===== config.mk =====
export PLATFORM = asap7
export DESIGN_NAME = imem_uart_loader_flat
export DESIGN_NICKNAME = d
export VERILOG_FILES = /design/src/rtl/imem_uart_loader_if.sv /design/src/rtl/imem_uart_loader.sv /design/src/flat_wrapper.sv
export SDC_FILE = /design/constraint.sdc
export NUM_CORES = 1
export LEC_CHECK = 0
export BUFFER_PORTS_ARGS = -buffer_cell BUFx2_ASAP7_75t_R
export CORE_MARGIN = 1.2
export CORE_UTILIZATION = 50
export CORNER = WC
export CTS_CLUSTER_DIAMETER = 20
export CTS_CLUSTER_SIZE = 28
export DETAILED_ROUTE_END_ITERATION = 8
export PLACE_DENSITY = 0.8
export SLEW_MARGIN = 20
export SYNTH_ARGS = -nofsm -noshare
export SYNTH_HDL_FRONTEND = slang
export SYNTH_SLANG_ARGS = --single-unit

===== constraint.sdc =====
# times in ps, capacitances in fF
create_clock -name clk -period 690 [get_ports clk]
set_input_delay 34.5 -clock clk [delete_from_list [all_inputs] [get_ports clk]]
set_output_delay 34.5 -clock clk [all_outputs]
set_load 10 [all_outputs]

===== src/rtl/imem_uart_loader_if.sv =====
// imem write port as seen by the loader (master) and the instruction memory (slave).
// Purely combinational wiring; no latency, no backpressure on the write port.
interface imem_uart_loader_if #(
  parameter int ADDR_WIDTH = 12
);
  logic                  mem_we;
  logic [ADDR_WIDTH-1:0] mem_addr;
  logic [31:0]           mem_wdata;

  modport master (output mem_we, mem_addr, mem_wdata);
  modport slave  (input  mem_we, mem_addr, mem_wdata);
endinterface


===== src/rtl/imem_uart_loader.sv =====
// UART (8N1) boot loader: writes a checksummed image into imem, holding the core in reset until it verifies.
// One write pulse the cycle after each word's 4th byte; no backpressure -- imem must accept every write.
module imem_uart_loader #(
  parameter int CLKS_PER_BIT = 868,
  parameter int ADDR_WIDTH   = 12
) (
  input  logic                clk,
  input  logic                rst,
  input  logic                rxd,
  imem_uart_loader_if.master  mem,
  output logic                cpu_rst,
  output logic                done,
  output logic                err
);

  localparam int             CW        = $clog2(CLKS_PER_BIT);
  localparam logic [CW-1:0]  BIT_LAST  = CW'(CLKS_PER_BIT - 1);
  localparam logic [CW-1:0]  HALF_LAST = CW'(CLKS_PER_BIT / 2 - 1);
  localparam logic [16:0]    MAX_WORDS = 17'(2 ** ADDR_WIDTH);

  typedef enum logic [1:0] {RX_IDLE, RX_START, RX_DATA, RX_STOP} rx_state_t;
  typedef enum logic [2:0] {HDR, LEN0, LEN1, DATA, SUM, DONE, ERR} ld_state_t;

  rx_state_t       rx_state, rx_state_n;
  logic            rxd_meta, rxd_sync, rxd_prev;
  logic [CW-1:0]   clk_cnt;
  logic [2:0]      bit_idx;
  logic [7:0]      rx_shift;
  logic            byte_vld, frame_err;
  logic            tick;

  ld_state_t         state, state_n;
  logic [7:0]        len_lo;
  logic [15:0]       len_full;
  logic [15:0]       words_left;
  logic [ADDR_WIDTH-1:0] word_idx;
  logic [1:0]        byte_cnt;
  logic [31:0]       asm_word;
  logic [7:0]        sum;
  logic              word_end;

  // Start bit is checked at its midpoint; every later sample is one full bit further on.
  assign tick = (rx_state == RX_START) ? (clk_cnt == HALF_LAST) : (clk_cnt == BIT_LAST);

  always_comb begin
    rx_state_n = rx_state;
    case (rx_state)
      RX_IDLE:  if (rxd_prev && !rxd_sync) rx_state_n = RX_START;
      RX_START: if (tick) rx_state_n = rxd_sync ? RX_IDLE : RX_DATA;
      RX_DATA:  if (tick && bit_idx == 3'd7) rx_state_n = RX_STOP;
      RX_STOP:  if (tick) rx_state_n = RX_IDLE;
      default:  rx_state_n = RX_IDLE;
    endcase
  end

  always_ff @(posedge clk) begin
    if (rst) begin
      rxd_meta  <= 1'b1;
      rxd_sync  <= 1'b1;
      rxd_prev  <= 1'b1;
      rx_state  <= RX_IDLE;
      clk_cnt   <= '0;
      bit_idx   <= '0;
      rx_shift  <= '0;
      byte_vld  <= 1'b0;
      frame_err <= 1'b0;
    end else begin
      rxd_meta  <= rxd;
      rxd_sync  <= rxd_meta;
      rxd_prev  <= rxd_sync;
      rx_state  <= rx_state_n;
      byte_vld  <= 1'b0;
      frame_err <= 1'b0;
      clk_cnt   <= (rx_state == RX_IDLE || tick) ? '0 : clk_cnt + 1'b1;
      if (rx_state == RX_START && tick)
        bit_idx <= '0;
      if (rx_state == RX_DATA && tick) begin
        rx_shift <= {rxd_sync, rx_shift[7:1]};
        bit_idx  <= bit_idx + 3'd1;
      end
      if (rx_state == RX_STOP && tick) begin
        if (rxd_sync) byte_vld  <= 1'b1;
        else          frame_err <= 1'b1;
      end
    end
  end

  assign len_full = {rx_shift, len_lo};
  assign word_end = (state == DATA) && byte_vld && (byte_cnt == 2'd3);

  always_comb begin
    state_n = state;
    if (frame_err) begin
      state_n = ERR;
    end else if (byte_vld) begin
      case (state)
        HDR:  if (rx_shift == 8'hA5) state_n = LEN0;
        LEN0: state_n = LEN1;
        LEN1: begin
          if ({1'b0, len_full} > MAX_WORDS) state_n = ERR;
          else if (len_full == 16'd0)       state_n = SUM;
          else                              state_n = DATA;
        end
        DATA: if (word_end && words_left == 16'd1) state_n = SUM;
        SUM:  state_n = (rx_shift == sum) ? DONE : ERR;
        DONE, ERR: if (rx_shift == 8'hA5) state_n = LEN0;
        default: state_n = HDR;
      endcase
    end
  end

  always_ff @(posedge clk) begin
    if (rst) begin
      state         <= HDR;
      len_lo        <= '0;
      words_left    <= '0;
      word_idx      <= '0;
      byte_cnt      <= '0;
      asm_word      <= '0;
      sum           <= '0;
      mem.mem_we    <= 1'b0;
      mem.mem_addr  <= '0;
      mem.mem_wdata <= '0;
      cpu_rst       <= 1'b1;
      done          <= 1'b0;
      err           <= 1'b0;
    end else begin
      state      <= state_n;
      mem.mem_we <= 1'b0;
      cpu_rst    <= (state_n != DONE);
      done       <= (state_n == DONE);
      err        <= (state_n == ERR);
      if (byte_vld) begin
        case (state)
          LEN0: len_lo <= rx_shift;
          LEN1: begin
            words_left <= len_full;
            word_idx   <= '0;
            byte_cnt   <= '0;
            sum        <= '0;
          end
          DATA: begin
            // Little-endian words: shift right so the first byte lands in bits [7:0].
            asm_word <= {rx_shift, asm_word[31:8]};
            sum      <= sum + rx_shift;
            byte_cnt <= byte_cnt + 2'd1;
            if (byte_cnt == 2'd3) begin
              mem.mem_we    <= 1'b1;
              mem.mem_addr  <= word_idx;
              mem.mem_wdata <= {rx_shift, asm_word[31:8]};
              word_idx      <= word_idx + 1'b1;
              words_left    <= words_left - 16'd1;
            end
          end
          default: ;
        endcase
      end
    end
  end

endmodule

===== src/flat_wrapper.sv =====
// flat-port wrapper written by rule: the top's interface ports become plain ports
module imem_uart_loader_flat 
#(
  parameter int CLKS_PER_BIT = 868,
  parameter int ADDR_WIDTH   = 12
)
  (clk, rst, rxd, cpu_rst, done, err, mem_mem_we, mem_mem_addr, mem_mem_wdata);
  imem_uart_loader_if #(.ADDR_WIDTH(ADDR_WIDTH)) mem_i ();
  input  logic clk;
  input  logic rst;
  input  logic rxd;
  output logic cpu_rst;
  output logic done;
  output logic err;
  output wire logic [$bits(mem_i.mem_we)-1:0] mem_mem_we;
  output wire logic [$bits(mem_i.mem_addr)-1:0] mem_mem_addr;
  output wire logic [$bits(mem_i.mem_wdata)-1:0] mem_mem_wdata;
  assign mem_mem_we = mem_i.mem_we;
  assign mem_mem_addr = mem_i.mem_addr;
  assign mem_mem_wdata = mem_i.mem_wdata;
  imem_uart_loader #(.CLKS_PER_BIT(CLKS_PER_BIT), .ADDR_WIDTH(ADDR_WIDTH)) u_core (.clk(clk), .rst(rst), .rxd(rxd), .mem(mem_i), .cpu_rst(cpu_rst), .done(done), .err(err));
endmodule

Word-level counts from Yosys, hierarchy flattened
Cells that the tools add are included.

word-level totals
  bits in registers = 157
  input port bits = 3
  output and inout port bits = 48

operators by class
  add/subtract/negate cells = 6
  order comparisons = 1
  eq/ne operators = 24
  mux-type cells = 26
  bitwise gates (word level) = 3
  reductions and logical operators = 25

operators by type and width
  cell                                                                                count
  16-bit one-hot mux with 2 select lines                                              1
  3-bit two-way mux                                                                   8
  12-bit one-hot mux with 2 select lines                                              1
  3-bit equality test (second input constant)                                         6
  16-bit by 1-bit equality test with 1-bit output (second input constant)             1
  16-bit by 13-bit greater-than comparator with 1-bit output (second input constant)  1
  16-bit logical NOT                                                                  1
  16-bit two-way mux                                                                  1
  8-bit one-hot mux with 2 select lines                                               1
  16-bit by 1-bit subtractor with 16-bit output (second input constant)               1
  3-bit one-hot mux with 5 select lines                                               1
  12-bit by 1-bit adder with 12-bit output (second input constant)                    1
  12-bit two-way mux                                                                  1
  2-bit two-way mux                                                                   6
  10-bit by 1-bit adder with 10-bit output (second input constant)                    1
  10-bit equality test (second input constant)                                        1
  10-bit by 9-bit equality test with 1-bit output (second input constant)             1
  8-bit adder                                                                         1
  8-bit equality test                                                                 1
  8-bit equality test (second input constant)                                         1
  1-bit logical AND                                                                   8
  2-bit by 1-bit inequality test with 1-bit output (second input constant)            4
  2-bit one-hot mux with 4 select lines                                               1
  2-bit equality test (second input constant)                                         3
  other kinds (20)                                                                    32

Longest topological paths before layout
  depth in word-level cells = 9
  mapped depth = 13
  gate-level depth less buffers = 13

Worst setup path after synthesis
No wires, ideal clock.

  path type = flip-flop to flip-flop
  start point = register u_core.rx_shift[0]
  end point = register u_core.sum[7]
  setup time = 30.0 ps
  data arrival time = 590.0 ps
  path slack = 70.0 ps
  stages on the path, launching flop included = 14
  buffers on the path = 0
  period minus slack after synthesis = 620.0 ps
  path through = DFFHQNx1 OR2x2 FAx1 FAx1 MAJx2 MAJx2 INVx1 FAx1 FAx1 XNOR2x2 AND3x1 OAI21x1 OA21x2 NOR2x1

between the ends
  word-level cells in the longest chain between the ends = 2

RTL lines
  element                                line                     text
  start: declaration                     imem_uart_loader.sv:28   logic [7:0] rx_shift;
  start signal: assignment               imem_uart_loader.sv:78   rx_shift <= {rxd_sync, rx_shift[7:1]};
  8-bit adder                            imem_uart_loader.sv:145  sum <= sum + rx_shift;
  8-bit one-hot mux with 2 select lines  imem_uart_loader.sv:134  case (state)
  end signal: assignment                 imem_uart_loader.sv:145
  end: declaration                       imem_uart_loader.sv:39   logic [7:0] sum;

No other way between the ends.
A chain may end at the register's enable or synchronous reset.

Worst setup path after layout
  start point = register u_core.sum[0]
  end point = register u_core.sum[7]

between the ends
  word-level cells in the longest chain between the ends = 2

RTL lines
  element                                line
  8-bit adder                            imem_uart_loader.sv:145
  8-bit one-hot mux with 2 select lines  imem_uart_loader.sv:134

No other way between the ends.

==> out/metrics.cfg <==
[outcome]
run_status = finished clean

[flow_run]
maxCapViolCount = 0

[synth]
synth_common_cells = DFFHQNx1 (149), BUFx2 (127), NAND2x1 (100), INVx1 (92), OA211x2 (90)
synthesis.nets = 842
synth-seq-cells = 149
syn_avg_cell_area_sq_um = 0.127
synth.distinct_cells = 37
ys_seq_area_share_pct = 41.0
ys.flop_type = DFFHQNx1
yosys-top-cells-area = DFFHQNx1 (41%), OA211x2 (9.9%), BUFx2 (8.7%)
syn_inst = 835
async_flop_share_pct = 0
yosysTopAreaCell = DFFHQNx1
post-synth-top-count-cell = DFFHQNx1
yosysWarningCount = 1
synth_top_area_share_pct = 41.0
synthesis.area_sq_um = 106

[floorplan]
start_util_pct = 51.1
ioPinCount = 51
rows = 53
coreArea_sq_um = 207
die_area_sq_um = 287
die_w_um = 17.0
die_y_um = 17.0

[timing]
finClkSkew_ps = 7.81
max_freq_mhz = 1550
hold_viol_final = 0
rsz0062_at_grt = no
setup_tns_ps = 0
min_period_over_period_pct = 93.5
setup_viol = 0
slew_headroom_pct = 30.7
fin_crit_ps = 645
slew_viol_final = 0
worst_slew_pin_slew_ps = 222

[cts]
numCtsBuffers = 17
cts_setup_buffers = 0
clockBufferDepth = 2
clock_latency_ps = 124
clock-root-buffer = BUFx4
cts_tree = done
clkTransAtPathRegs_ps = 23
cts_max_level = 4
cts.sinks = 149
cts-resized-gates = 0
cts_hold_buf = 6

[route]
drtPass1Iterations = 4
wl_um = 1680
via_per_inst = 7.06
wl_per_cell_um = 1.84
drtIter0Drc = 234
m2_length_um = 694
num_vias = 6413
ant_nets = 0
remaining_drc_errors = 0
route.m3.wl_um = 797
m4_length_um = 148

[worst_setup_path]
endpoint_kind = flip-flop
crit_path_start_kind = flip-flop
required_ps = 787
critPathKind = reg -> reg
crit_arrival_ps = 742
cp_slowest_stage_delay_ps = 99
crit_fanout = 4
crit_slowest_cell = DFFHQNx1
cp_common_cell = FAx1
r2r_slack_ps = 45
cp_cell_sequence = OR2x2, FAx1, FAx1, MAJx2, MAJx2, INVx1, FAx1, FAx1, XNOR2x2, AND3x1, OAI21x1, OA21x2, NOR2x1

[layout]
syn_to_final_growth_pct = 5.04
drive_above_1_share_pct = 36.5
postLayoutCoreUtil_pct = 53.7
antenna_cells = 0
final_nets = 798

[grt]
grt_use_total_pct = 7.31
grt_remaining_overflow = 0
grt_pass1_wl_um = 2760
grt_pass1_vias = 5840
grt_max_degree = 56

[power_and_ir_drop]
max-vdd-ir-drop_uv = 2490
power.density_nw_per_um2 = 4000
cellLeakagePower_nw = 1640

[place]
dpl.hpwl_um = 1140
port_buffers = 50
gp_congestion = 0.567

[min_path]
hp-class = in -> reg

## final cells by class
cell class / count / area [sq um]
clock inverter: 4 / 0.365
sequential: 149 / 43.4
timing repair buffer: 70 / 5.29
tap: 106 / 3.09
fill: 962 / 95.8
multi-input combinational: 459 / 48.4
clock buffer: 27 / 6.40
inverter: 94 / 4.20
## cells in the final DEF, fill, tap and decap left out, types with 2 or more instances in the layout
cell	n
BUFx24	5
NAND2x1	100
AND2x2	15
AND4x1	17
MAJx2	2
AND3x1	33
INVx3	3
XNOR2x2	16
OAI21x1	12
BUFx3	2
BUFx2	65
NOR2x1	37
DFFHQNx1	149
AO21x1	13
OR2x2	20
AOI21x1	7
AND5x1	3
AO22x1	2
BUFx4f	3
OR4x1	9
OA21x2	19
BUFx10	19
OR3x1	20
OA222x2	9
INVx1	91
OR5x1	4
FAx1	4
OA22x2	3
OA211x2	90
XOR2x2	12
AO32x1	5
## sequential cells by signal (all words and copies together) (netlist names), 3 cells and up
| name | count |
|---|---|
| u_core.asm_word | 24 |
| u_core.bit_idx | 3 |
| u_core.clk_cnt | 10 |
| u_core.len_lo | 8 |
| u_core.mem.mem_addr | 12 |
| u_core.mem.mem_wdata | 32 |
| u_core.rx_shift | 8 |
| u_core.state | 3 |
| u_core.sum | 8 |
| u_core.word_idx | 12 |
| u_core.words_left | 16 |
## layer usage
layer / GRT usage, % / part of all wire [%] / vias up
M1: - / - / 2622
M2: 17.5 / 41 / 3453
M3: 14.0 / 48 / 291
M4: 2.27 / 8.8 / 47
M5: 2.08 / 2.2 / 0
M6: 0 / 0 / 0
M7: 0 / 0 / -
## where the power goes
| part | internal [mW] | switching, mW |
|---|---|---|
| registers | 0.202 | 0.000328 |
| clock network | 0.157 | 0.0793 |
| logic | 0.00116 | 0.00337 |
## through the flow
step           total power [mW]  instances  setup WS, ps  hold slack (ps)  area [sq um]
2_1_floorplan             0.215        835          70.0             50.9           106
3_3_place_gp              0.215        869          66.2             68.7           104
3_5_place_dp              0.215        869          50.6             69.4           104
4_1_cts                   0.446        906          45.3             1.27           111
5_1_grt                   0.453        909          26.4             16.9           111
6_report                  0.445        909          45.0             24.3           111
## worst max-delay path: cells and delay by family (launching register included)
family,cells,cell delay [ps]
AO/OA/AOI/OAI,2,48
XOR/XNOR,1,56
adder cells (fa/ha/maj),6,288
buffers and inverters,1,19
flip-flops,1,99
AND/OR/NAND/NOR,3,106
## logic make-up after synthesis
| kind of cell | Yosys count | share of synthesized area, % |
|---|---|---|
| compound gates | 163 | 18.1 |
| flops | 149 | 41.0 |
| buf+inv | 227 | 13.2 |
| xor+xnor | 28 | 4.24 |
| fa+ha+maj | 6 | 1.02 |
| simple gates | 262 | 22.4 |
## worst paths after layout
path | to | start | cells past startpoint
worst min-delay path | u_core.rxd_meta$_SDFF_PP1_ | rxd | 5
worst max register to register | u_core.sum[7]$_SDFFE_PP0P_ | u_core.sum[0]$_SDFFE_PP0P_ | 13
worst max-delay path | u_core.sum[7]$_SDFFE_PP0P_ | u_core.sum[0]$_SDFFE_PP0P_ | 13
worst min register to register | u_core.rxd_sync$_SDFF_PP1_ | u_core.rxd_meta$_SDFF_PP1_ | 1
(Power assumes the default switching activity.)
